Note: the PDK is modified. The flow below ran on ASAP7 with modified .lib files, in which the cells' delays, pin capacitances and power were randomly rescaled. The results are therefore not those of the original ASAP7. The other PDK files (.lef, .gds, wire RC) are unchanged.

[config.mk]
export PLATFORM = asap7
export DESIGN_NAME = hex_display_scanner_flat
export DESIGN_NICKNAME = d
export VERILOG_FILES = /design/src/rtl/hex_display_scanner_if.sv /design/src/rtl/hex_display_scanner.sv /design/src/flat_wrapper.sv
export SDC_FILE = /design/constraint.sdc
export NUM_CORES = 1
export LEC_CHECK = 0
export ABC_CLOCK_PERIOD_IN_PS = 1900
export BUFFER_PORTS_ARGS = -buffer_cell BUFx3_ASAP7_75t_R
export CAP_MARGIN = 20
export CORE_MARGIN = 1
export CORE_UTILIZATION = 60
export CORNER = WC
export CTS_BUF_LIST = BUFx4_ASAP7_75t_R BUFx8_ASAP7_75t_R BUFx16f_ASAP7_75t_R
export CTS_CLUSTER_SIZE = 14
export DETAILED_ROUTE_END_ITERATION = 6
export GPL_ROUTABILITY_DRIVEN = 0
export GPL_TIMING_DRIVEN = 1
export HOLD_SLACK_MARGIN = 3.0
export PLACE_DENSITY = 0.94
export SLEW_MARGIN = 30
export SYNTH_ARGS = -nofsm -noshare
export SYNTH_HDL_FRONTEND = slang
export SYNTH_SLANG_ARGS = --single-unit
export WC_NLDM_LIB_FILES = /design/modified/asap7sc7p5t_AO_RVT_SS_nldm_211120.lib /design/modified/asap7sc7p5t_INVBUF_RVT_SS_nldm_220122.lib /design/modified/asap7sc7p5t_OA_RVT_SS_nldm_211120.lib /design/modified/asap7sc7p5t_SIMPLE_RVT_SS_nldm_211120.lib /design/modified/asap7sc7p5t_SEQ_RVT_SS_nldm_220123.lib
[constraint.sdc]
# times in ps, capacitances in fF
create_clock -name clk -period 1900 [get_ports clk]
set_input_delay 0 -clock clk [delete_from_list [all_inputs] [get_ports clk]]
set_output_delay 0 -clock clk [all_outputs]
set_load 1 [all_outputs]
[src/rtl/hex_display_scanner_if.sv]
// Bus between the hex display scanner and its neighbours.
// The master side supplies the value and load strobe. The slave side (the scanner) drives the per-slot digit outputs.
interface hex_display_scanner_if #(
    parameter int DIGITS = 4
);
    logic [4*DIGITS-1:0] value_in;
    logic                load;
    logic [3:0]          digit_hex;
    logic [DIGITS-1:0]   digit_sel;
    logic                digit_blank;
    logic                frame_tick;

    modport master (
        output value_in, load,
        input  digit_hex, digit_sel, digit_blank, frame_tick
    );

    modport slave (
        input  value_in, load,
        output digit_hex, digit_sel, digit_blank, frame_tick
    );
endinterface

[src/rtl/hex_display_scanner.sv]
// Time-multiplexes a latched multi-digit hex value onto a common-anode display, one digit per scan slot.
// Supports leading-zero blanking, an optional inter-digit gap and value updates only at frame boundaries.
module hex_display_scanner #(
    parameter int DIGITS        = 4,
    parameter int REFRESH_DIV   = 50000,
    parameter int GAP_CYCLES    = 1,
    parameter int BLANK_LEADING = 1
) (
    input  logic                  clk,
    input  logic                  rst,
    hex_display_scanner_if.slave  bus
);

    localparam int W    = 4 * DIGITS;
    localparam int CMAX = (REFRESH_DIV > GAP_CYCLES) ? REFRESH_DIV : GAP_CYCLES;
    localparam int PW   = (CMAX > 1) ? $clog2(CMAX) : 1;
    localparam int IW   = (DIGITS > 1) ? $clog2(DIGITS) : 1;

    localparam logic [PW-1:0] DRIVE_LAST = PW'(REFRESH_DIV - 1);
    localparam logic [PW-1:0] GAP_LAST   = PW'((GAP_CYCLES > 0) ? GAP_CYCLES - 1 : 0);
    localparam logic [IW-1:0] IDX_LAST   = IW'(DIGITS - 1);

    typedef enum logic {
        DRIVE = 1'b0,
        GAP   = 1'b1
    } state_t;

    state_t          state, state_nxt;
    logic [PW-1:0]   pres, pres_nxt;
    logic [IW-1:0]   idx, idx_nxt;
    logic            advance;
    logic            boundary;

    logic [W-1:0]    display_reg, display_nxt;
    logic [W-1:0]    pending_reg;
    logic            pending_valid;

    logic [3:0]        hex_nxt;
    logic [DIGITS-1:0] sel_nxt;
    logic              blank_nxt;

    function automatic logic [3:0] nibble(input logic [W-1:0] d, input logic [IW-1:0] i);
        return d[{i, 2'b00} +: 4];
    endfunction

    // A digit is a leading zero when it and every more-significant nibble are zero.
    function automatic logic leading_zero(input logic [W-1:0] d, input logic [IW-1:0] i);
        return (BLANK_LEADING != 0) && (i != '0) && ((d >> {i, 2'b00}) == '0);
    endfunction

    always_ff @(posedge clk) begin
        if (rst) begin
            state <= DRIVE;
            pres  <= '0;
            idx   <= '0;
        end else begin
            state <= state_nxt;
            pres  <= pres_nxt;
            idx   <= idx_nxt;
        end
    end

    always_comb begin
        state_nxt = state;
        pres_nxt  = pres + PW'(1);
        advance   = 1'b0;
        case (state)
            DRIVE: begin
                if (pres == DRIVE_LAST) begin
                    pres_nxt = '0;
                    if (GAP_CYCLES > 0) state_nxt = GAP;
                    else                advance   = 1'b1;
                end
            end
            GAP: begin
                if (pres == GAP_LAST) begin
                    pres_nxt  = '0;
                    state_nxt = DRIVE;
                    advance   = 1'b1;
                end
            end
            default: state_nxt = DRIVE;
        endcase
        idx_nxt = idx;
        if (advance) idx_nxt = (idx == IDX_LAST) ? '0 : idx + IW'(1);
        boundary = advance && (idx == IDX_LAST);
    end

    // A load coinciding with the boundary goes straight to the display; otherwise it waits in pending_reg.
    always_comb begin
        display_nxt = display_reg;
        if (boundary) begin
            if (bus.load)           display_nxt = bus.value_in;
            else if (pending_valid) display_nxt = pending_reg;
        end
    end

    always_ff @(posedge clk) begin
        if (rst) begin
            display_reg   <= '0;
            pending_reg   <= '0;
            pending_valid <= 1'b0;
        end else begin
            display_reg <= display_nxt;
            if (boundary) begin
                pending_valid <= 1'b0;
            end else if (bus.load) begin
                pending_reg   <= bus.value_in;
                pending_valid <= 1'b1;
            end
        end
    end

    // Outputs are decoded from the upcoming state so the registered outputs line up with the state they describe.
    always_comb begin
        hex_nxt   = '0;
        sel_nxt   = '1;
        blank_nxt = 1'b1;
        if (state_nxt == DRIVE && !leading_zero(display_nxt, idx_nxt)) begin
            hex_nxt          = nibble(display_nxt, idx_nxt);
            sel_nxt[idx_nxt] = 1'b0;
            blank_nxt        = 1'b0;
        end
    end

    always_ff @(posedge clk) begin
        if (rst) begin
            bus.digit_hex   <= '0;
            bus.digit_sel   <= ~(DIGITS'(1));
            bus.digit_blank <= 1'b0;
            bus.frame_tick  <= 1'b0;
        end else begin
            bus.digit_hex   <= hex_nxt;
            bus.digit_sel   <= sel_nxt;
            bus.digit_blank <= blank_nxt;
            bus.frame_tick  <= boundary;
        end
    end

endmodule
[src/flat_wrapper.sv]
// flat-port wrapper written by rule: the top's interface ports become plain ports
module hex_display_scanner_flat 
#(
    parameter int DIGITS        = 4,
    parameter int REFRESH_DIV   = 50000,
    parameter int GAP_CYCLES    = 1,
    parameter int BLANK_LEADING = 1
)
  (clk, rst, bus_value_in, bus_load, bus_digit_hex, bus_digit_sel, bus_digit_blank, bus_frame_tick);
  hex_display_scanner_if #(.DIGITS(DIGITS)) bus_i ();
  input  logic clk;
  input  logic rst;
  input wire logic [$bits(bus_i.value_in)-1:0] bus_value_in;
  input wire logic [$bits(bus_i.load)-1:0] bus_load;
  output wire logic [$bits(bus_i.digit_hex)-1:0] bus_digit_hex;
  output wire logic [$bits(bus_i.digit_sel)-1:0] bus_digit_sel;
  output wire logic [$bits(bus_i.digit_blank)-1:0] bus_digit_blank;
  output wire logic [$bits(bus_i.frame_tick)-1:0] bus_frame_tick;
  assign bus_i.value_in = bus_value_in;
  assign bus_i.load = bus_load;
  assign bus_digit_hex = bus_i.digit_hex;
  assign bus_digit_sel = bus_i.digit_sel;
  assign bus_digit_blank = bus_i.digit_blank;
  assign bus_frame_tick = bus_i.frame_tick;
  hex_display_scanner #(.DIGITS(DIGITS), .REFRESH_DIV(REFRESH_DIV), .GAP_CYCLES(GAP_CYCLES), .BLANK_LEADING(BLANK_LEADING)) u_core (.clk(clk), .rst(rst), .bus(bus_i));
endmodule
[asap7_excerpts/config.mk]
# Some lines of asap7/config.mk
# The design's config.mk overrides what is set with ?=.
export DONT_USE_CELLS          = *x1p*_ASAP7* *xp*_ASAP7*
export DONT_USE_CELLS          += SDF* ICG*
export IO_PLACER_H             ?= M4
export IO_PLACER_V             ?= M5
export PLACE_DENSITY ?= 0.60
export MIN_ROUTING_LAYER       ?= M2
export MIN_CLK_ROUTING_LAYER   ?= M4
export MAX_ROUTING_LAYER       ?= M7
[asap7_excerpts/tech.lef]
# Some lines of asap7/lef/asap7_tech_1x_201209.lef
LAYER M1
  TYPE ROUTING ;
  DIRECTION VERTICAL ;
  PITCH 0.036 ;
  WIDTH 0.018 ;
END M1
LAYER M2
  TYPE ROUTING ;
  DIRECTION HORIZONTAL ;
  WIDTH 0.018 ;
  PITCH 0.045 0.036 ;
END M2
LAYER M3
  TYPE ROUTING ;
  DIRECTION VERTICAL ;
  PITCH 0.036 ;
  WIDTH 0.018 ;
END M3
LAYER M4
  TYPE ROUTING ;
  DIRECTION HORIZONTAL ;
  PITCH 0.048 ;
  WIDTH 0.024 ;
END M4
LAYER M5
  TYPE ROUTING ;
  DIRECTION VERTICAL ;
  PITCH 0.048 ;
  WIDTH 0.024 ;
END M5
LAYER M6
  TYPE ROUTING ;
  DIRECTION HORIZONTAL ;
  PITCH 0.064 ;
  WIDTH 0.032 ;
END M6
LAYER M7
  TYPE ROUTING ;
  DIRECTION VERTICAL ;
  PITCH 0.064 ;
  WIDTH 0.032 ;
  TYPE ROUTING ;
  DIRECTION VERTICAL ;
END M7
# Some lines of asap7/lef/asap7sc7p5t_28_R_1x_220121a.lef
SITE asap7sc7p5t
  CLASS CORE ;
  SIZE 0.054 BY 0.270 ;
END asap7sc7p5t
[asap7_excerpts/setRC.tcl]
# Some lines of asap7/setRC.tcl
# kohm/um and fF/um, for estimates until the routed wires are extracted.
set_layer_rc -layer M2 -resistance 4.62311E-02 -capacitance 1.84542E-01
set_layer_rc -layer M3 -resistance 3.63251E-02 -capacitance 1.53955E-01
set_layer_rc -layer M4 -resistance 2.03083E-02 -capacitance 1.89434E-01
set_layer_rc -layer M5 -resistance 1.93005E-02 -capacitance 1.71593E-01
set_layer_rc -layer M6 -resistance 1.18619E-02 -capacitance 1.76146E-01
set_layer_rc -layer M7 -resistance 1.25311E-02 -capacitance 1.47030E-01
set_wire_rc -signal -resistance 3.23151E-02 -capacitance 1.73323E-01
set_wire_rc -clock -resistance 5.13971E-02 -capacitance 1.44549E-01
[asap7_excerpts/modified/cells.lib]
/* modified .lib: these are not the original PDK's values */
/* Excerpt of the modified library that the flow read. Cells: for some kinds of gate, the type with
   the most total area after synthesis of the first run. Some cells of the worst setup path after
   layout of the first run are included. Some of that path's arcs have their delay table, with only
   the index points near the path's slews and loads. Where several tables fit an arc's edges, the
   slowest sets its delay; tables that set no delay on this path are left out. The other tables are
   samples, cut to their first index points. Units and nominal conditions, the same in each file,
   are given once. Everything else is left out. */
/* /design/modified/asap7sc7p5t_AO_RVT_SS_nldm_211120.lib (modified) */
library (asap7sc7p5t_AO_RVT_SS_nldm_211120) {
  delay_model : table_lookup;
  capacitive_load_unit (1,ff);
  leakage_power_unit : "1pW";
  time_unit : "1ps";
  voltage_unit : "1V";
  nom_voltage : 0.63;
  lu_table_template (delay_template_7x7_x1) {
    variable_1 : input_net_transition;
    variable_2 : total_output_net_capacitance;
  }
  cell (AO21x1_ASAP7_75t_R) {
    area : 0.08748;
    leakage_power () {
      value : 1659.39;
    }
    pin (Y) {
      direction : output;
      function : "(A1 * A2) + (B)";
      max_capacitance : 46.08;
    }
    pin (A1) {
      direction : input;
      capacitance : 0.648278;
    }
    pin (A2) {
      direction : input;
      capacitance : 0.665598;
    }
    pin (B) {
      direction : input;
      capacitance : 0.666718;
    }
  }
  cell (AOI22x1_ASAP7_75t_R) {
    area : 0.1458;
    pin (Y) {
      direction : output;
      function : "(!A1 * !B1) + (!A1 * !B2) + (!A2 * !B1) + (!A2 * !B2)";
      max_capacitance : 46.08;
      timing () {
        related_pin : "A2";
        timing_sense : negative_unate;
        timing_type : combinational;
        when : "(A1 * !B1 * B2)";
        cell_rise (delay_template_7x7_x1) {
          index_1 ("10, 20, 40");
          index_2 ("1.44, 2.88");
          values ( \
            "39.008, 54.9945", \
            "43.9509, 59.8057", \
            "54.3704, 70.466" \
          );
        }
      }
    }
    pin (A1) {
      direction : input;
      capacitance : 1.24445;
    }
    pin (A2) {
      direction : input;
      capacitance : 1.41383;
    }
    pin (B1) {
      direction : input;
      capacitance : 1.13542;
    }
    pin (B2) {
      direction : input;
      capacitance : 1.30832;
    }
  }
}
/* /design/modified/asap7sc7p5t_INVBUF_RVT_SS_nldm_220122.lib (modified) */
library (asap7sc7p5t_INVBUF_RVT_SS_nldm_211120) {
  lu_table_template (delay_template_7x7_x1) {
    variable_1 : input_net_transition;
    variable_2 : total_output_net_capacitance;
  }
  cell (BUFx2_ASAP7_75t_R) {
    area : 0.0729;
    leakage_power () {
      value : 999.527;
    }
    pin (Y) {
      direction : output;
      function : "A";
      max_capacitance : 92.16;
    }
    pin (A) {
      direction : input;
      capacitance : 0.49637;
    }
  }
  cell (BUFx3_ASAP7_75t_R) {
    area : 0.08748;
    pin (Y) {
      direction : output;
      function : "A";
      max_capacitance : 92.16;
      timing () {
        related_pin : "A";
        timing_sense : positive_unate;
        timing_type : combinational;
        cell_fall (delay_template_7x7_x1) {
          index_1 ("10, 20, 40, 80");
          index_2 ("1.44, 2.88, 5.76, 11.52, 23.04");
          values ( \
            "33.833, 38.1677, 45.3873, 58.1775, 82.4207", \
            "38.5106, 42.8497, 50.0869, 62.8878, 87.15", \
            "47.4102, 51.7162, 58.9807, 71.7764, 95.8657", \
            "60.9714, 65.6904, 73.273, 86.3544, 110.585" \
          );
        }
      }
    }
    pin (A) {
      direction : input;
      capacitance : 0.575953;
    }
  }
  cell (INVx1_ASAP7_75t_R) {
    area : 0.04374;
    leakage_power () {
      value : 643.514;
    }
    pin (Y) {
      direction : output;
      function : "!A";
      max_capacitance : 46.08;
      timing () {
        related_pin : "A";
        timing_sense : negative_unate;
        timing_type : combinational;
        cell_rise (delay_template_7x7_x1) {
          index_1 ("5, 10, 20");
          index_2 ("0.72, 1.44, 2.88");
          values ( \
            "18.1829, 26.7606, 43.698", \
            "21.4211, 30.0579, 47.0147", \
            "27.8343, 36.6527, 53.6475" \
          );
        }
      }
    }
    pin (A) {
      direction : input;
      capacitance : 0.775546;
    }
  }
}
/* /design/modified/asap7sc7p5t_OA_RVT_SS_nldm_211120.lib (modified) */
library (asap7sc7p5t_OA_RVT_SS_nldm_211120) {
  lu_table_template (delay_template_7x7_x1) {
    variable_1 : input_net_transition;
    variable_2 : total_output_net_capacitance;
  }
  power_lut_template (power_template_7x7_x1) {
    variable_1 : input_transition_time;
    variable_2 : total_output_net_capacitance;
  }
  cell (OA211x2_ASAP7_75t_R) {
    area : 0.11664;
    leakage_power () {
      value : 2289.61;
    }
    pin (Y) {
      direction : output;
      function : "(A1 * B * C) + (A2 * B * C)";
      max_capacitance : 92.16;
      timing () {
        related_pin : "C";
        timing_sense : positive_unate;
        timing_type : combinational;
        when : "(A1 * A2 * B)";
        cell_fall (delay_template_7x7_x1) {
          index_1 ("40, 80, 160, 320");
          index_2 ("1.44, 2.88, 5.76");
          values ( \
            "81.2143, 88.7225, 100.543", \
            "99.2828, 106.696, 118.521", \
            "131.002, 139.001, 151.278", \
            "176.2, 185.185, 198.794" \
          );
        }
      }
      internal_power () {
        related_pin : "C";
        when : "(!A1 * A2 * B)";
        rise_power (power_template_7x7_x1) {
          index_1 ("5, 10");
          index_2 ("1.44, 2.88");
          values ( \
            "0.15574, 0.159822", \
            "0.155008, 0.159101" \
          );
        }
      }
    }
    pin (A1) {
      direction : input;
      capacitance : 0.597324;
    }
    pin (A2) {
      direction : input;
      capacitance : 0.635452;
    }
    pin (B) {
      direction : input;
      capacitance : 0.481723;
    }
    pin (C) {
      direction : input;
      capacitance : 0.495206;
    }
  }
}
/* /design/modified/asap7sc7p5t_SIMPLE_RVT_SS_nldm_211120.lib (modified) */
library (asap7sc7p5t_SIMPLE_RVT_SS_nldm_211120) {
  lu_table_template (delay_template_7x7_x1) {
    variable_1 : input_net_transition;
    variable_2 : total_output_net_capacitance;
  }
  power_lut_template (power_template_7x7_x1) {
    variable_1 : input_transition_time;
    variable_2 : total_output_net_capacitance;
  }
  cell (AND3x1_ASAP7_75t_R) {
    area : 0.08748;
    leakage_power () {
      value : 1357.02;
    }
    pin (Y) {
      direction : output;
      function : "(A * B * C)";
      max_capacitance : 46.08;
    }
    pin (A) {
      direction : input;
      capacitance : 0.537695;
    }
    pin (B) {
      direction : input;
      capacitance : 0.50091;
    }
    pin (C) {
      direction : input;
      capacitance : 0.500136;
    }
  }
  cell (AND4x1_ASAP7_75t_R) {
    area : 0.10206;
    pin (Y) {
      direction : output;
      function : "(A * B * C * D)";
      max_capacitance : 46.08;
      timing () {
        related_pin : "A";
        timing_sense : positive_unate;
        timing_type : combinational;
        cell_rise (delay_template_7x7_x1) {
          index_1 ("80, 160");
          index_2 ("1.44, 2.88");
          values ( \
            "84.1668, 98.6504", \
            "102.764, 117.446" \
          );
        }
      }
    }
    pin (A) {
      direction : input;
      capacitance : 0.542;
    }
    pin (B) {
      direction : input;
      capacitance : 0.500722;
    }
    pin (C) {
      direction : input;
      capacitance : 0.497163;
    }
    pin (D) {
      direction : input;
      capacitance : 0.515951;
    }
  }
  cell (NAND2x1_ASAP7_75t_R) {
    area : 0.08748;
    leakage_power () {
      value : 683.333;
    }
    pin (Y) {
      direction : output;
      function : "(!A) + (!B)";
      max_capacitance : 46.08;
      timing () {
        related_pin : "A";
        timing_sense : negative_unate;
        timing_type : combinational;
        cell_fall (delay_template_7x7_x1) {
          index_1 ("80, 160");
          index_2 ("1.44, 2.88");
          values ( \
            "31.9079, 41.826", \
            "40.6676, 54.0739" \
          );
        }
      }
      internal_power () {
        related_pin : "B";
        rise_power (power_template_7x7_x1) {
          index_1 ("5, 10, 20");
          index_2 ("0.72, 1.44, 2.88");
          values ( \
            "0.176511, 0.182032, 0.186048", \
            "0.169261, 0.176174, 0.180962", \
            "0.163632, 0.167361, 0.174341" \
          );
        }
      }
    }
    pin (A) {
      direction : input;
      capacitance : 0.971144;
    }
    pin (B) {
      direction : input;
      capacitance : 0.970666;
    }
  }
  cell (NOR2x1_ASAP7_75t_R) {
    area : 0.08748;
    leakage_power () {
      value : 1271.38;
    }
    pin (Y) {
      direction : output;
      function : "(!A * !B)";
      max_capacitance : 46.08;
      timing () {
        related_pin : "A";
        timing_sense : negative_unate;
        timing_type : combinational;
        cell_rise (delay_template_7x7_x1) {
          index_1 ("5, 10");
          index_2 ("0.72, 1.44, 2.88");
          values ( \
            "23.2876, 31.0533, 46.4151", \
            "26.0133, 33.8365, 49.2615" \
          );
        }
      }
    }
    pin (A) {
      direction : input;
      capacitance : 1.02482;
    }
    pin (B) {
      direction : input;
      capacitance : 1.04166;
    }
  }
  cell (OR3x1_ASAP7_75t_R) {
    area : 0.08748;
    leakage_power () {
      value : 817.183;
    }
    pin (Y) {
      direction : output;
      function : "(A) + (B) + (C)";
      max_capacitance : 46.08;
    }
    pin (A) {
      direction : input;
      capacitance : 0.61508;
    }
    pin (B) {
      direction : input;
      capacitance : 0.572211;
    }
    pin (C) {
      direction : input;
      capacitance : 0.572795;
    }
  }
  cell (OR5x1_ASAP7_75t_R) {
    area : 0.11664;
    pin (Y) {
      direction : output;
      function : "(A) + (B) + (C) + (D) + (E)";
      max_capacitance : 46.08;
      timing () {
        related_pin : "E";
        timing_sense : positive_unate;
        timing_type : combinational;
        cell_fall (delay_template_7x7_x1) {
          index_1 ("20, 40, 80");
          index_2 ("0.72, 1.44, 2.88");
          values ( \
            "108.359, 118.768, 135.197", \
            "112.891, 123.295, 139.768", \
            "120.5, 130.865, 147.269" \
          );
        }
      }
    }
    pin (A) {
      direction : input;
      capacitance : 0.541025;
    }
    pin (B) {
      direction : input;
      capacitance : 0.486908;
    }
    pin (C) {
      direction : input;
      capacitance : 0.485177;
    }
    pin (D) {
      direction : input;
      capacitance : 0.486611;
    }
    pin (E) {
      direction : input;
      capacitance : 0.52827;
    }
  }
  cell (XOR2x2_ASAP7_75t_R) {
    area : 0.16038;
    leakage_power () {
      value : 1744.51;
    }
    pin (Y) {
      direction : output;
      function : "(A * !B) + (!A * B)";
      max_capacitance : 92.16;
      timing () {
        related_pin : "A";
        timing_sense : positive_unate;
        timing_type : combinational;
        when : "!B";
        cell_rise (delay_template_7x7_x1) {
          index_1 ("5, 10");
          index_2 ("1.44, 2.88, 5.76");
          values ( \
            "41.1437, 48.7484, 61.8514", \
            "42.9579, 50.5464, 63.6401" \
          );
        }
      }
    }
    pin (A) {
      direction : input;
      capacitance : 1.07601;
    }
    pin (B) {
      direction : input;
      capacitance : 1.14447;
    }
  }
}
/* /design/modified/asap7sc7p5t_SEQ_RVT_SS_nldm_220123.lib (modified) */
library (asap7sc7p5t_SEQ_RVT_SS_nldm_220123) {
  lu_table_template (delay_template_7x7) {
    variable_1 : input_net_transition;
    variable_2 : total_output_net_capacitance;
  }
  power_lut_template (passive_power_template_7x1) {
    variable_1 : input_transition_time;
  }
  cell (DFFHQNx1_ASAP7_75t_R) {
    area : 0.2916;
    leakage_power () {
      value : 2109.32;
    }
    pin (QN) {
      direction : output;
      function : "IQN";
      max_capacitance : 46.08;
      timing () {
        related_pin : "CLK";
        timing_sense : non_unate;
        timing_type : rising_edge;
        cell_rise (delay_template_7x7) {
          index_1 ("40, 80");
          index_2 ("2.88, 5.76");
          values ( \
            "121.588, 146.922", \
            "134.023, 159.36" \
          );
        }
      }
    }
    pin (CLK) {
      direction : input;
      capacitance : 0.509167;
      internal_power () {
        when : "(!D * !QN)";
        fall_power (passive_power_template_7x1) {
          index_1 ("5, 10, 20");
          values ( \
            "0.460328, 0.458183, 0.454004" \
          );
        }
      }
    }
    pin (D) {
      direction : input;
      capacitance : 0.598188;
    }
    ff (IQN,IQNN) {
      clocked_on : "CLK";
      next_state : "!D";
    }
  }
}
Results with the modified .lib:
### The excerpt's cells in the synthesized netlist of the first run

Instances and area
* DFFHQNx1: count 62, total area 18.079 µm²
* NAND2x1: count 40, total area 3.499 µm²
* OA211x2: count 22, total area 2.566 µm²
* AND3x1: count 21, total area 1.837 µm²
* INVx1: count 37, total area 1.618 µm²
* AO21x1: count 14, total area 1.225 µm²
* OR3x1: count 14, total area 1.225 µm²
* BUFx2: count 16, total area 1.166 µm²
* NOR2x1: count 10, total area 0.875 µm²
* AOI22x1: count 5, total area 0.729 µm²
* XOR2x2: count 4, total area 0.642 µm²
* AND4x1: count 2, total area 0.204 µm²
* BUFx3: count 2, total area 0.175 µm²
* OR5x1: count 1, total area 0.117 µm²
* types not in the excerpt (23): count 85, total area 10.439 µm²
* all cells: count 335, total area 44.396 µm²

### Worst setup path after layout of the first run, arc by arc

Loads are pin plus wire capacitance. Wire resistance can move a delay away from a plain table lookup.

* kind: register -> register
* launch clock arrival: 119.0 ps

Arcs
* DFFHQNx1: pins CLK->QN, edges rise->rise, input wire delay 0.0 ps, input slew 41.2 ps, fanout 6, output load 5.34 fF, arc delay 143.4 ps, arrival at the output 262.4 ps
* AND4x1: pins A->Y, edges rise->rise, input wire delay 0.4 ps, input slew 113.1 ps, fanout 4, output load 2.75 fF, arc delay 105.0 ps, arrival at the output 367.8 ps
* AND4x2: pins B->Y, edges rise->rise, input wire delay 0.2 ps, input slew 69.0 ps, fanout 13, output load 10.00 fF, arc delay 129.1 ps, arrival at the output 497.1 ps
* NAND2x1: pins A->Y, edges rise->fall, input wire delay 1.5 ps, input slew 116.4 ps, fanout 4, output load 2.84 fF, arc delay 47.0 ps, arrival at the output 545.6 ps
* BUFx3: pins A->Y, edges fall->fall, input wire delay 0.1 ps, input slew 51.7 ps, fanout 7, output load 5.45 fF, arc delay 62.2 ps, arrival at the output 607.9 ps
* BUFx3: pins A->Y, edges fall->fall, input wire delay 0.2 ps, input slew 34.5 ps, fanout 5, output load 5.83 fF, arc delay 56.5 ps, arrival at the output 664.6 ps
* AOI22x1: pins A2->Y, edges fall->rise, input wire delay 0.5 ps, input slew 35.2 ps, fanout 2, output load 1.78 fF, arc delay 55.6 ps, arrival at the output 720.6 ps
* AOI221x1: pins B1->Y, edges rise->fall, input wire delay 0.1 ps, input slew 79.7 ps, fanout 2, output load 1.98 fF, arc delay 92.2 ps, arrival at the output 812.9 ps
* OA211x2: pins C->Y, edges fall->fall, input wire delay 0.1 ps, input slew 111.2 ps, fanout 1, output load 0.71 fF, arc delay 107.7 ps, arrival at the output 920.8 ps
* AND3x2: pins C->Y, edges fall->fall, input wire delay 0.1 ps, input slew 27.0 ps, fanout 4, output load 2.89 fF, arc delay 50.1 ps, arrival at the output 971.0 ps
* OR5x1: pins E->Y, edges fall->fall, input wire delay 0.3 ps, input slew 29.8 ps, fanout 1, output load 0.70 fF, arc delay 110.2 ps, arrival at the output 1081.5 ps

* data arrival time: 1081.5 ps
* required time: 2014.7 ps
* setup slack: 933.2 ps

Results with the modified .lib:
==> results.py, run 1 <==
metrics = {
    "status": {
        "status": "finished clean",
    },
    "clock_network": {
        "post_cts_resize_count": 0,
        "worst_skew_pair_latency_ps": 121,
        "postCtsSetupRepairBufs": 0,
        "cts_buffers": 9,
        "tritoncts_clock_tree": "built",
        "cts_max_level": 3,
        "clk_transition_reported_paths_ps": 43,
        "clockRootBuffer": "BUFx4_ASAP7_75t_R",
        "cts.sinks": 62,
        "ctsLongestPathBuffers": 2,
    },
    "grt": {
        "grt_first_pass_wirelength_um": 1350,
        "grt_pass1_vias": 2996,
        "grtUsageTotal": 0.0930,
        "grt_start_max_net_pins": 40,
        "overflow": 0,
    },
    "timing": {
        "period_needed_ps": 967,
        "fmax_ghz": 1.03,
        "worst_pin_slew_ps": 212,
        "slew_headroom": 0.338,
        "finalWorstSetupSlack_ps": 933,
        "final_worst_path_cycle_share": 0.509,
        "whs_ps": 9.30,
        "timing_hold_violations_final": 0,
        "tns_ps": 0,
        "final.setup_skew_ps": 8.08,
        "report.final.slew_viol_count": 0,
        "grt_setup_unrepaired": "false",
        "report.final.setup_viol": 0,
    },
    "worst_setup_path": {
        "timing.critical_path.fanout_max": 13,
        "start_kind": "flip-flop",
        "reg2regPathDepth": 10,
        "critical_path.top_delay_family": "simple AND/OR/NAND/NOR gates",
        "critPathCaptureType": "flip-flop",
        "cp_slowest_cell": "DFFHQNx1_ASAP7_75t_R",
        "r2r_setup_slack_ps": 933,
        "terminus_of_the_critical_flop_to_flop_path": "u_core.bus.digit_sel[3]",
        "timing.critical_path.mode_cell": "BUFx3_ASAP7_75t_R",
        "timing.critical_path.cells": "AND4x1 > AND4x2 > NAND2x1 > BUFx3 > BUFx3 > AOI22x1 > AOI221x1 > OA211x2 > AND3x2 > OR5x1",
        "max_stage_delay_ps": 143,
        "setup.worst_path.class": "flip-flop to flip-flop",
        "critical_path_buf_inv_count": 2,
        "cp.arrival_ps": 1082,
        "required_ps": 2015,
        "reg2reg_from": "u_core.pres[0]",
    },
    "cells_and_area": {
        "nets": 423,
        "finalNonFillerCells": 471,
        "antenna-diode-count": 0,
        "fin_util": 0.743,
        "share_of_final_layout_standard_cells_stronger_than_drive_strength_1": 0.411,
        "stdcell_area_um2": 53.0,
        "syn2layout_area_growth_pct": 19.5,
    },
    "detailed_routing": {
        "drt_pre_antenna_iters": 5,
        "m2Wirelength_um": 314,
        "ant_nets": 0,
        "route.m3.wl_um": 396,
        "first_iter_violations": 115,
        "m4_length_um": 94,
        "wire_per_inst_um": 1.75,
        "detailroute.via_count": 3244,
        "drt-total-wl_um": 822,
        "viasPerCell": 6.89,
        "remaining_drc_errors": 0,
    },
    "floorplan": {
        "io_pins": 29,
        "rows": 31,
        "design.die.area_um2": 112,
        "chipHeight_um": 10.6,
        "core_area_um2": 71.4,
        "die_width_um": 10.6,
        "start_util": 0.622,
    },
    "flow_run": {
        "drv_cap": 0,
    },
    "logic_synthesis": {
        "avgSynthCellArea_um2": 0.133,
        "largest_area_contributor_in_the_netlist": "DFFHQNx1_ASAP7_75t_R",
        "yosysSeqAreaShare": 0.407,
        "synthesis.instances": 335,
        "synth-seq-cells": 62,
        "netlist-cell-type-count": 37,
        "synth_top_area_frac": 0.407,
        "synthesis.yosys.warnings": 1,
        "synth_nets": 354,
        "synthTopCellsByArea": "DFFHQNx1_ASAP7_75t_R (41%), NAND2x1_ASAP7_75t_R (7.9%), OA211x2_ASAP7_75t_R (5.8%)",
        "synth_area_um2": 44.4,
    },
    "place": {
        "port-buffer-count": 28,
        "dpl.cell_count": 411,
        "placed_cell_area_um2": 47.5,
        "dpl.hpwl_um": 537,
        "preCtsSetupSlack_ps": 948,
    },
    "power": {
        "power-per-cell-area_nw_per_um2": 1360,
        "power_frac_comb": 0.114,
        "power_mw": 0.0722,
        "power.static_leakage_nw": 519,
        "p_seq_frac": 0.448,
        "p_int_mw": 0.0558,
        "sw_ratio": 0.221,
        "max-vdd-ir-drop_v": 0.000387,
        "p_switching_mw": 0.0160,
        "power_frac_clock": 0.439,
    },
    "hold_path": {
        "timing.hold.worst.start": "bus_value_in[8]",
        "worst_hold_path.endpoint": "u_core.pending_reg[8]",
        "hold_class": "input pin to flip-flop",
        "hold-path-cell-count": 4,
    },
}
[cell usage in the layout (no fill, tap or decap), types with 3 or more instances in the layout]
| master | synthesis | final |
|---|---|---|
| AOI21x1_ASAP7_75t_R | 5 | 5 |
| BUFx2_ASAP7_75t_R | 16 | 44 |
| NOR2x1_ASAP7_75t_R | 10 | 10 |
| NAND2x1_ASAP7_75t_R | 40 | 40 |
| OR2x2_ASAP7_75t_R | 8 | 8 |
| AO21x1_ASAP7_75t_R | 14 | 13 |
| OAI22x1_ASAP7_75t_R | 3 | 3 |
| OA21x2_ASAP7_75t_R | 5 | 5 |
| OA211x2_ASAP7_75t_R | 22 | 22 |
| AOI22x1_ASAP7_75t_R | 5 | 5 |
| OR3x1_ASAP7_75t_R | 14 | 14 |
| OAI21x1_ASAP7_75t_R | 6 | 6 |
| OR4x1_ASAP7_75t_R | 8 | 8 |
| BUFx3_ASAP7_75t_R | 2 | 34 |
| AND2x2_ASAP7_75t_R | 18 | 18 |
| INVx2_ASAP7_75t_R | 0 | 3 |
| AND5x2_ASAP7_75t_R | 4 | 4 |
| XOR2x2_ASAP7_75t_R | 4 | 4 |
| AO221x1_ASAP7_75t_R | 4 | 4 |
| AND3x1_ASAP7_75t_R | 21 | 21 |
| INVx1_ASAP7_75t_R | 37 | 35 |
| DFFHQNx1_ASAP7_75t_R | 62 | 62 |
| BUFx4_ASAP7_75t_R | 0 | 10 |
| BUFx8_ASAP7_75t_R | 0 | 3 |
| AO32x1_ASAP7_75t_R | 5 | 5 |
[Yosys cell counts, drive strengths merged]
| cell type | number |
|---|---|
| AND5 | 6 |
| OA211 | 22 |
| OR4 | 8 |
| AOI21 | 5 |
| OR2 | 8 |
| AO32 | 5 |
| INV | 37 |
| AO22 | 1 |
| AOI22 | 5 |
| NAND3 | 1 |
| XOR2 | 4 |
| OR3 | 14 |
| OA22 | 2 |
| NAND2 | 40 |
| AOI221 | 2 |
| XNOR2 | 2 |
| AND4 | 3 |
| AND2 | 19 |
| AND3 | 23 |
| OA31 | 1 |
| NOR2 | 10 |
| AO221 | 4 |
| BUF | 20 |
| OA21 | 5 |
| OAI21 | 6 |
| DFFHQN | 62 |
| OR5 | 1 |
| AO21 | 15 |
| NOR3 | 1 |
| OAI22 | 3 |
[metal layers]
metal / part of all wire / global-route usage
M5: 0.019 / 0.0264
M4: 0.11 / 0.0392
M3: 0.48 / 0.178
M6: 0 / 0
M2: 0.38 / 0.212
M7: 0 / 0
[area by class of cell]
class	count	area (um2)
clock buffer	15	2.19
tap	62	1.81
clock inverter	1	0.0583
timing repair buffer	78	6.18
sequential	62	18.1
fill	313	18.4
multi-input combinational	216	23.1
inverter	37	1.65
[worst min-delay path, cell delays in order]
cell                 delay, ps
BUFx2_ASAP7_75t_R           29
BUFx3_ASAP7_75t_R           35
BUFx2_ASAP7_75t_R           37
OA211x2_ASAP7_75t_R         58
[kinds of logic after synthesis]
kind of cell	share of synthesized area
AND/OR/NAND/NOR	0.294
AO/OA/AOI/OAI	0.204
flip-flops	0.407
buffers and inverters	0.0732
XOR/XNOR	0.0217
[what timing repair did]
| action | CTS | global route |
|---|---|---|
| hold endpoints to repair | 26 | 4 |
| endpoints found under the setup margin | 0 | 0 |
| hold buffers | 38 | 4 |
[worst max path at each step]
stage,start,endpoint,slack [ps],depth (start not counted)
final,u_core.pres[0],u_core.bus.digit_sel[3],933,10
after detailed placement,u_core.pres[0],u_core.pres[15],948,8
after global placement,u_core.pres[0],u_core.pres[15],967,8
after global routing,u_core.pres[0],u_core.bus.digit_sel[3],904,10
after CTS,u_core.pending_valid,u_core.bus.digit_sel[3],939,8
after floorplan,u_core.pres[1],u_core.pres[15],994,8
[power by group through the flow]
| stage | clock, mW | combinational (mW) | sequential, mW |
|---|---|---|---|
| global placement | 0 | 0.00668 | 0.0336 |
| finish | 0.0317 | 0.00820 | 0.0324 |
| detailed placement | 0 | 0.00676 | 0.0337 |
| global route | 0.0328 | 0.00850 | 0.0324 |
| CTS | 0.0317 | 0.00794 | 0.0323 |
| floorplan | 0 | 0.00589 | 0.0335 |
No activity file was read; power rests on OpenSTA's default activity.
==> run 2: changes to the inputs <==
- ABC_AREA: unset -> 1
- ABC_CLOCK_PERIOD_IN_PS: 1900 -> 925
- PLACE_DENSITY: 0.94 -> 0.93
- clock period: 1900 -> 925 ps (I/O delays scaled with it)
Results with the modified .lib:
==> run 2 against run 1 <==
  * First-iteration DRC count fell by 43%
  * Sequential share of layout area fell by 5.6 points
  * Clock-buffer cell count fell by 3
  * Critical path depth rose by 3
  * Die area rose by 20%
  * Global-route usage fell by 0.34 points
  * Via count rose by 17%
  * Register-to-register slack got worse by 900 ps
  * Hold slack got worse by 0.74 ps
==> results.py, run 2 <==
metrics = {
    "clock_network": {
        "cts_buffers": 9,
        "cts.sinks": 62,
        "tritoncts_clock_tree": "built",
        "worst_skew_pair_latency_ps": 122,
        "clk_transition_reported_paths_ps": 44,
        "cts_max_level": 3,
        "ctsLongestPathBuffers": 2,
        "clockRootBuffer": "BUFx4_ASAP7_75t_R",
    },
    "logic_synthesis": {
        "netlist-cell-type-count": 31,
        "most_frequently_used_cell_type_in_the_post_synthesis_netlist": "NAND2x1_ASAP7_75t_R",
        "synthTopCellsByArea": "DFFHQNx1_ASAP7_75t_R (33%), NAND2x1_ASAP7_75t_R (17%), OA21x2_ASAP7_75t_R (5.9%)",
        "avgSynthCellArea_um2": 0.119,
        "synth_nets": 486,
        "synth-seq-cells": 62,
        "yosysSeqAreaShare": 0.326,
        "ys_top_cells_by_count": "NAND2x1_ASAP7_75t_R (105), INVx1_ASAP7_75t_R (69), DFFHQNx1_ASAP7_75t_R (62)",
        "largest_area_contributor_in_the_netlist": "DFFHQNx1_ASAP7_75t_R",
        "synth_top_flop_cell": "DFFHQNx1_ASAP7_75t_R",
        "synth_area_um2": 55.5,
        "proportion_of_register_bits_with_asynchronous_set_or_reset_after_synthesis": 0,
        "synth_top_area_frac": 0.326,
        "synthesis.yosys.warnings": 1,
        "synthesis.instances": 467,
    },
    "floorplan": {
        "rows": 35,
        "die_width_um": 11.6,
        "io_pins": 29,
        "core_area_um2": 90.3,
        "chipHeight_um": 11.6,
        "start_util": 0.614,
        "design.die.area_um2": 135,
    },
    "place": {
        "port-buffer-count": 28,
        "placed_cell_area_um2": 58.5,
        "dpl.hpwl_um": 668,
        "preCtsSetupSlack_ps": 33.0,
    },
    "timing": {
        "period_needed_ps": 889,
        "tns_ps": 0,
        "final.setup_skew_ps": 10.1,
        "slew_headroom": 0.359,
        "report.final.setup_viol": 0,
        "fmax_ghz": 1.13,
        "report.final.slew_viol_count": 0,
        "worst_pin_slew_ps": 205,
        "finalWorstSetupSlack_ps": 36.4,
        "timing_hold_violations_final": 0,
        "final_worst_path_cycle_share": 0.961,
        "grt_setup_unrepaired": "false",
    },
    "detailed_routing": {
        "ant_nets": 0,
        "detailroute.via_count": 3783,
        "first_iter_violations": 66,
        "drt-total-wl_um": 922,
        "drt_pre_antenna_iters": 4,
        "route.m3.wl_um": 466,
        "m2Wirelength_um": 353,
        "wire_per_inst_um": 1.51,
        "m4_length_um": 77,
        "remaining_drc_errors": 0,
        "viasPerCell": 6.19,
    },
    "cells_and_area": {
        "fill_cells": 434,
        "share_of_final_layout_standard_cells_stronger_than_drive_strength_1": 0.373,
        "seqCellArea_um2": 18.1,
        "stdcell_area_um2": 63.6,
        "multiInputGateArea_um2": 31.8,
        "syn2layout_area_growth_pct": 14.7,
        "most_frequent_cells_in_the_layout": "NAND2x1_ASAP7_75t_R (105), INVx1_ASAP7_75t_R (67), DFFHQNx1_ASAP7_75t_R (61)",
        "nets": 555,
        "layout_commonest_cell": "NAND2x1_ASAP7_75t_R",
        "antenna-diode-count": 0,
    },
    "worst_setup_path": {
        "reg2reg_from": "u_core.pres[0]",
        "critPathCaptureType": "flip-flop",
        "reg2regPathDepth": 13,
        "required_ps": 1019,
        "cp.arrival_ps": 983,
        "timing.critical_path.fanout_max": 6,
        "cp_slowest_cell": "AND3x1_ASAP7_75t_R",
        "timing.critical_path.cells": "NAND2x2 > NOR2x1 > NAND2x1 > NOR2x2 > NAND3x1 > AND3x1 > NAND2x1 > NAND2x1 > NOR2x1 > NAND2x1 > NOR2x1 > NAND2x1 > AND4x2",
        "worst_setup_endpoint": "u_core.bus.digit_hex[3]",
        "timing.critical_path.mode_cell": "NAND2x1_ASAP7_75t_R",
        "terminus_of_the_critical_flop_to_flop_path": "u_core.bus.digit_hex[3]",
        "crit_path_start": "u_core.pres[0]",
        "start_kind": "flip-flop",
        "setup.worst_path.class": "flip-flop to flip-flop",
        "r2r_setup_slack_ps": 36,
        "max_stage_delay_ps": 131,
    },
    "power": {
        "power.static_leakage_nw": 650,
        "power-per-cell-area_nw_per_um2": 2200,
        "max-vdd-ir-drop_v": 0.000993,
    },
    "grt": {
        "grt_start_max_net_pins": 28,
        "grtUsageTotal": 0.0897,
        "grt_first_pass_wirelength_um": 1590,
        "grt_pass1_vias": 3706,
        "overflow": 0,
    },
    "hold_path": {
        "hold_class": "input pin to flip-flop",
    },
    "flow_run": {
        "drv_cap": 0,
    },
    "status": {
        "status": "finished clean",
    },
}
## run 2: worst min path at each step
stage | from | endpoint | slack [ps] | depth (start not counted)
6_report | bus_value_in[14] | u_core.pending_reg[14] | 9 | 4
5_1_grt | bus_value_in[14] | u_core.pending_reg[14] | 4 | 4
4_1_cts | bus_value_in[10] | u_core.pending_reg[10] | 6 | 4
3_5_place_dp | bus_value_in[15] | u_core.pending_reg[15] | 55 | 2
3_3_place_gp | bus_value_in[15] | u_core.pending_reg[15] | 55 | 2
2_1_floorplan | bus_value_in[15] | u_core.pending_reg[15] | 21 | 1
## run 2: final cells by class
cell class,count,area share
Clock buffer,12,0.0238
Clock inverter,4,0.00458
Inverter,73,0.0523
Multi-Input combinational cell,311,0.500
Sequential cell,62,0.284
Tap cell,70,0.0321
Timing Repair Buffer,79,0.102
## run 2: critical path: cells and delay by family, from the launching register on
kind,cells,cell delay [ps]
flip-flops,1,131
AND/OR/NAND/NOR,13,729
## run 2: report_power, final
group	total, mW	switching [mW]	internal [mW]
combinational	0.0192	0.00906	0.00965
clock	0.0549	0.0258	0.0291
sequential	0.0659	0.00115	0.0646
total	0.140	0.0360	0.103
## run 2: per-stage QoR
stage          cells  total power [mW]  hold slack [ps]   util
2_1_floorplan    467            0.0823             21.3      -
3_3_place_gp     552            0.0848             54.7  0.647
3_5_place_dp     552            0.0850             54.6  0.647
4_1_cts          608             0.140             6.44  0.700
5_1_grt          611             0.143             3.58  0.704
6_report         611             0.140             8.56  0.704
## run 2: kinds of logic after synthesis
logic type,share of synthesized area
buffers and inverters,0.100
xor gates and xnor gates,0.00867
DFF,0.326
and+or+nand+nor,0.395
AOI/OAI and AO/OA,0.170
## run 2: metal layers
layer  part of all wire  up-vias  global-route usage
M7                    0        -                   0
M4                0.084       25              0.0236
M3                 0.51      165               0.183
M5                0.027        0              0.0279
M1                    -     1599                   -
M6                    0        0                   0
M2                 0.38     1994               0.202
## run 2: repair_timing
| action | in CTS | in global routing |
|---|---|---|
| resized for setup | 0 | 3 |
| setup buffers | 0 | 2 |
| endpoints found under the setup margin | 0 | 8 |
| endpoints found under the hold margin | 25 | 1 |
| hold buffers | 40 | 1 |
==> run 3: changes to the inputs <==
- ABC_AREA: 1 -> unset
- PLACE_DENSITY: 0.93 -> 0.94
Results with the modified .lib:
==> run 3 against run 2 <==
  * Hold slack worse by 0.56 ps
  * Die area is 17% lower
  * Sequential share of layout area is 5.5 points higher
  * Critical path depth is 5 lower
  * Clock skew is 1.2 ps lower
  * Clock-buffer cell count is 3 higher
  * Largest cell class unchanged
==> results.py, run 3 (synthesis results as in run 1) <==
metrics = {
    "clock_network": {
        "worst_skew_pair_latency_ps": 121,
        "post_cts_resize_count": 0,
        "cts.sinks": 62,
        "cts_buffers": 9,
        "tritoncts_clock_tree": "built",
        "ctsLongestPathBuffers": 2,
        "clk_transition_reported_paths_ps": 44,
        "clockRootBuffer": "BUFx4_ASAP7_75t_R",
        "cts_max_level": 3,
    },
    "timing": {
        "report.final.slew_viol_count": 0,
        "grt_setup_unrepaired": "false",
        "slew_headroom": 0.409,
        "timing_hold_violations_final": 0,
        "report.final.setup_viol": 0,
        "worst_pin_slew_ps": 189,
        "final.setup_skew_ps": 8.93,
        "final_worst_path_cycle_share": 0.967,
        "fmax_ghz": 1.12,
        "tns_ps": 0,
        "whs_ps": 8.00,
        "period_needed_ps": 894,
    },
    "worst_setup_path": {
        "timing.critical_path.fanout_max": 11,
        "max_stage_delay_ps": 134,
        "setup.worst_path.class": "flip-flop to flip-flop",
        "terminus_of_the_critical_flop_to_flop_path": "u_core.bus.digit_sel[3]",
        "reg2regPathDepth": 8,
        "cp.arrival_ps": 988,
        "r2r_setup_slack_ps": 31,
        "reg2reg_from": "u_core.pres[11]",
        "timing.critical_path.mode_cell": "AND5x2_ASAP7_75t_R",
        "required_ps": 1018,
        "critPathCaptureType": "flip-flop",
        "start_kind": "flip-flop",
        "timing.critical_path.cells": "AND5x2 > AND5x2 > XNOR2x2 > AO221x1 > AO21x1 > AOI221x1 > AND3x2 > OR5x1",
        "cp_slowest_cell": "DFFHQNx1_ASAP7_75t_R",
    },
    "hold_path": {
        "hold-path-cell-count": 4,
        "hold_class": "input pin to flip-flop",
        "timing.hold.worst.start": "rst",
        "worst_hold_path.endpoint": "u_core.display_reg[4]",
    },
    "floorplan": {
        "design.die.area_um2": 112,
        "start_util": 0.622,
        "io_pins": 29,
        "die_width_um": 10.6,
        "rows": 31,
        "core_area_um2": 71.4,
        "chipHeight_um": 10.6,
    },
    "detailed_routing": {
        "drt_pre_antenna_iters": 4,
        "m4_length_um": 100,
        "remaining_drc_errors": 0,
        "detailroute.via_count": 3315,
        "route.m3.wl_um": 417,
        "viasPerCell": 6.99,
        "ant_nets": 0,
        "m2Wirelength_um": 294,
        "drt-total-wl_um": 841,
        "wire_per_inst_um": 1.77,
        "first_iter_violations": 61,
    },
    "grt": {
        "gr-max-usage-layer": "M2",
        "grt_pass1_vias": 3002,
        "m4_usage": 0.0269,
        "grt_first_pass_wirelength_um": 1370,
        "grt_start_max_net_pins": 40,
        "globalRoutem2Util": 0.215,
        "grtUsageTotal": 0.0945,
        "overflow": 0,
        "grt_util_m3": 0.184,
    },
    "place": {
        "placed_cell_area_um2": 48.2,
        "dpl.cell_count": 417,
        "dpl.hpwl_um": 538,
        "port-buffer-count": 28,
    },
    "cells_and_area": {
        "nets": 426,
        "share_of_final_layout_standard_cells_stronger_than_drive_strength_1": 0.413,
        "stdcell_area_um2": 53.3,
        "most_frequent_cells_in_the_layout": "DFFHQNx1_ASAP7_75t_R (62), NAND2x1_ASAP7_75t_R (40), BUFx2_ASAP7_75t_R (40), BUFx3_ASAP7_75t_R (40), INVx1_ASAP7_75t_R (36)",
        "finalNonFillerCells": 474,
        "layout_commonest_cell": "DFFHQNx1_ASAP7_75t_R",
        "fill_cells": 282,
        "syn2layout_area_growth_pct": 20.0,
        "antenna-diode-count": 0,
    },
    "power": {
        "max-vdd-ir-drop_v": 0.000702,
        "power_mw": 0.145,
        "power-per-cell-area_nw_per_um2": 2720,
        "power.static_leakage_nw": 521,
    },
    "status": {
        "status": "finished clean",
    },
    "flow_run": {
        "drv_cap": 0,
    },
}
[run 3: cell count changes in the layout (fill, tap and decap cells not counted), sizes merged, moves of 8 or more]
cell and delta:
NAND2 -71, INV -39, OA21 -27, NOR2 -19, OAI21 -15, NAND3 -14
OA211 +14, AND2 -13, OR3 +13, AOI21 -8, OR4 +8
[run 3: cell type report]
| class | instances | area (um2) | share of cell area |
|---|---|---|---|
| Clock inverter | 1 | 0.0729 | 0.00137 |
| Timing Repair Buffer | 81 | 6.56 | 0.123 |
| Clock buffer | 15 | 2.04 | 0.0383 |
| Inverter | 37 | 1.63 | 0.0307 |
| Sequential cell | 62 | 18.1 | 0.339 |
| Tap cell | 62 | 1.81 | 0.0339 |
| Multi-Input combinational cell | 216 | 23.1 | 0.433 |
[run 3: worst max-delay path: cells and delay by family (launching register included)]
family,cells,cell delay [ps]
AO/OA/AOI/OAI,3,253
XOR/XNOR,1,118
flip-flops,1,134
AND/OR/NAND/NOR,4,360
[run 3: stage by stage]
step	worst slack [ps]	utilization
6_report	30.8	0.746
5_1_grt	6.68	0.746
4_1_cts	32.2	0.740
3_5_place_dp	43.0	0.674
3_3_place_gp	58.4	0.674
2_1_floorplan	19.4	-
[run 3: layer usage]
layer	up-vias	share of wire
M1	1309	-
M2	1748	0.35
M3	231	0.50
M4	25	0.12
M5	2	0.031
M6	0	0.0024
M7	-	0
[run 3: worst max-delay path by stage]
stage,from,to,slack (ps),cells past startpoint
finish,u_core.pres[11],u_core.bus.digit_sel[3],31,8
detailed placement,u_core.pres[0],u_core.bus.digit_sel[3],43,8
global placement,u_core.pres[0],u_core.bus.digit_sel[3],58,9
CTS,u_core.pres[0],u_core.bus.digit_sel[3],32,8
floorplan,u_core.pres[1],u_core.pres[15],19,8
global route,u_core.pres[0],u_core.bus.digit_sel[3],7,9
[run 3: report_power, final]
part | switching [mW] | total (mW) | internal [mW]
Combinational | 0.00728 | 0.0170 | 0.00930
Clock | 0.0240 | 0.0616 | 0.0376
Sequential | 0.00136 | 0.0662 | 0.0647
Total | 0.0326 | 0.145 | 0.112
[run 3: repair_timing]
| action | 4_1_cts | 5_1_grt |
|---|---|---|
| hold buffers | 35 | 5 |
| setup endpoints to repair | 0 | 1 |
| setup buffers | 0 | 1 |
| hold endpoints to repair | 25 | 5 |
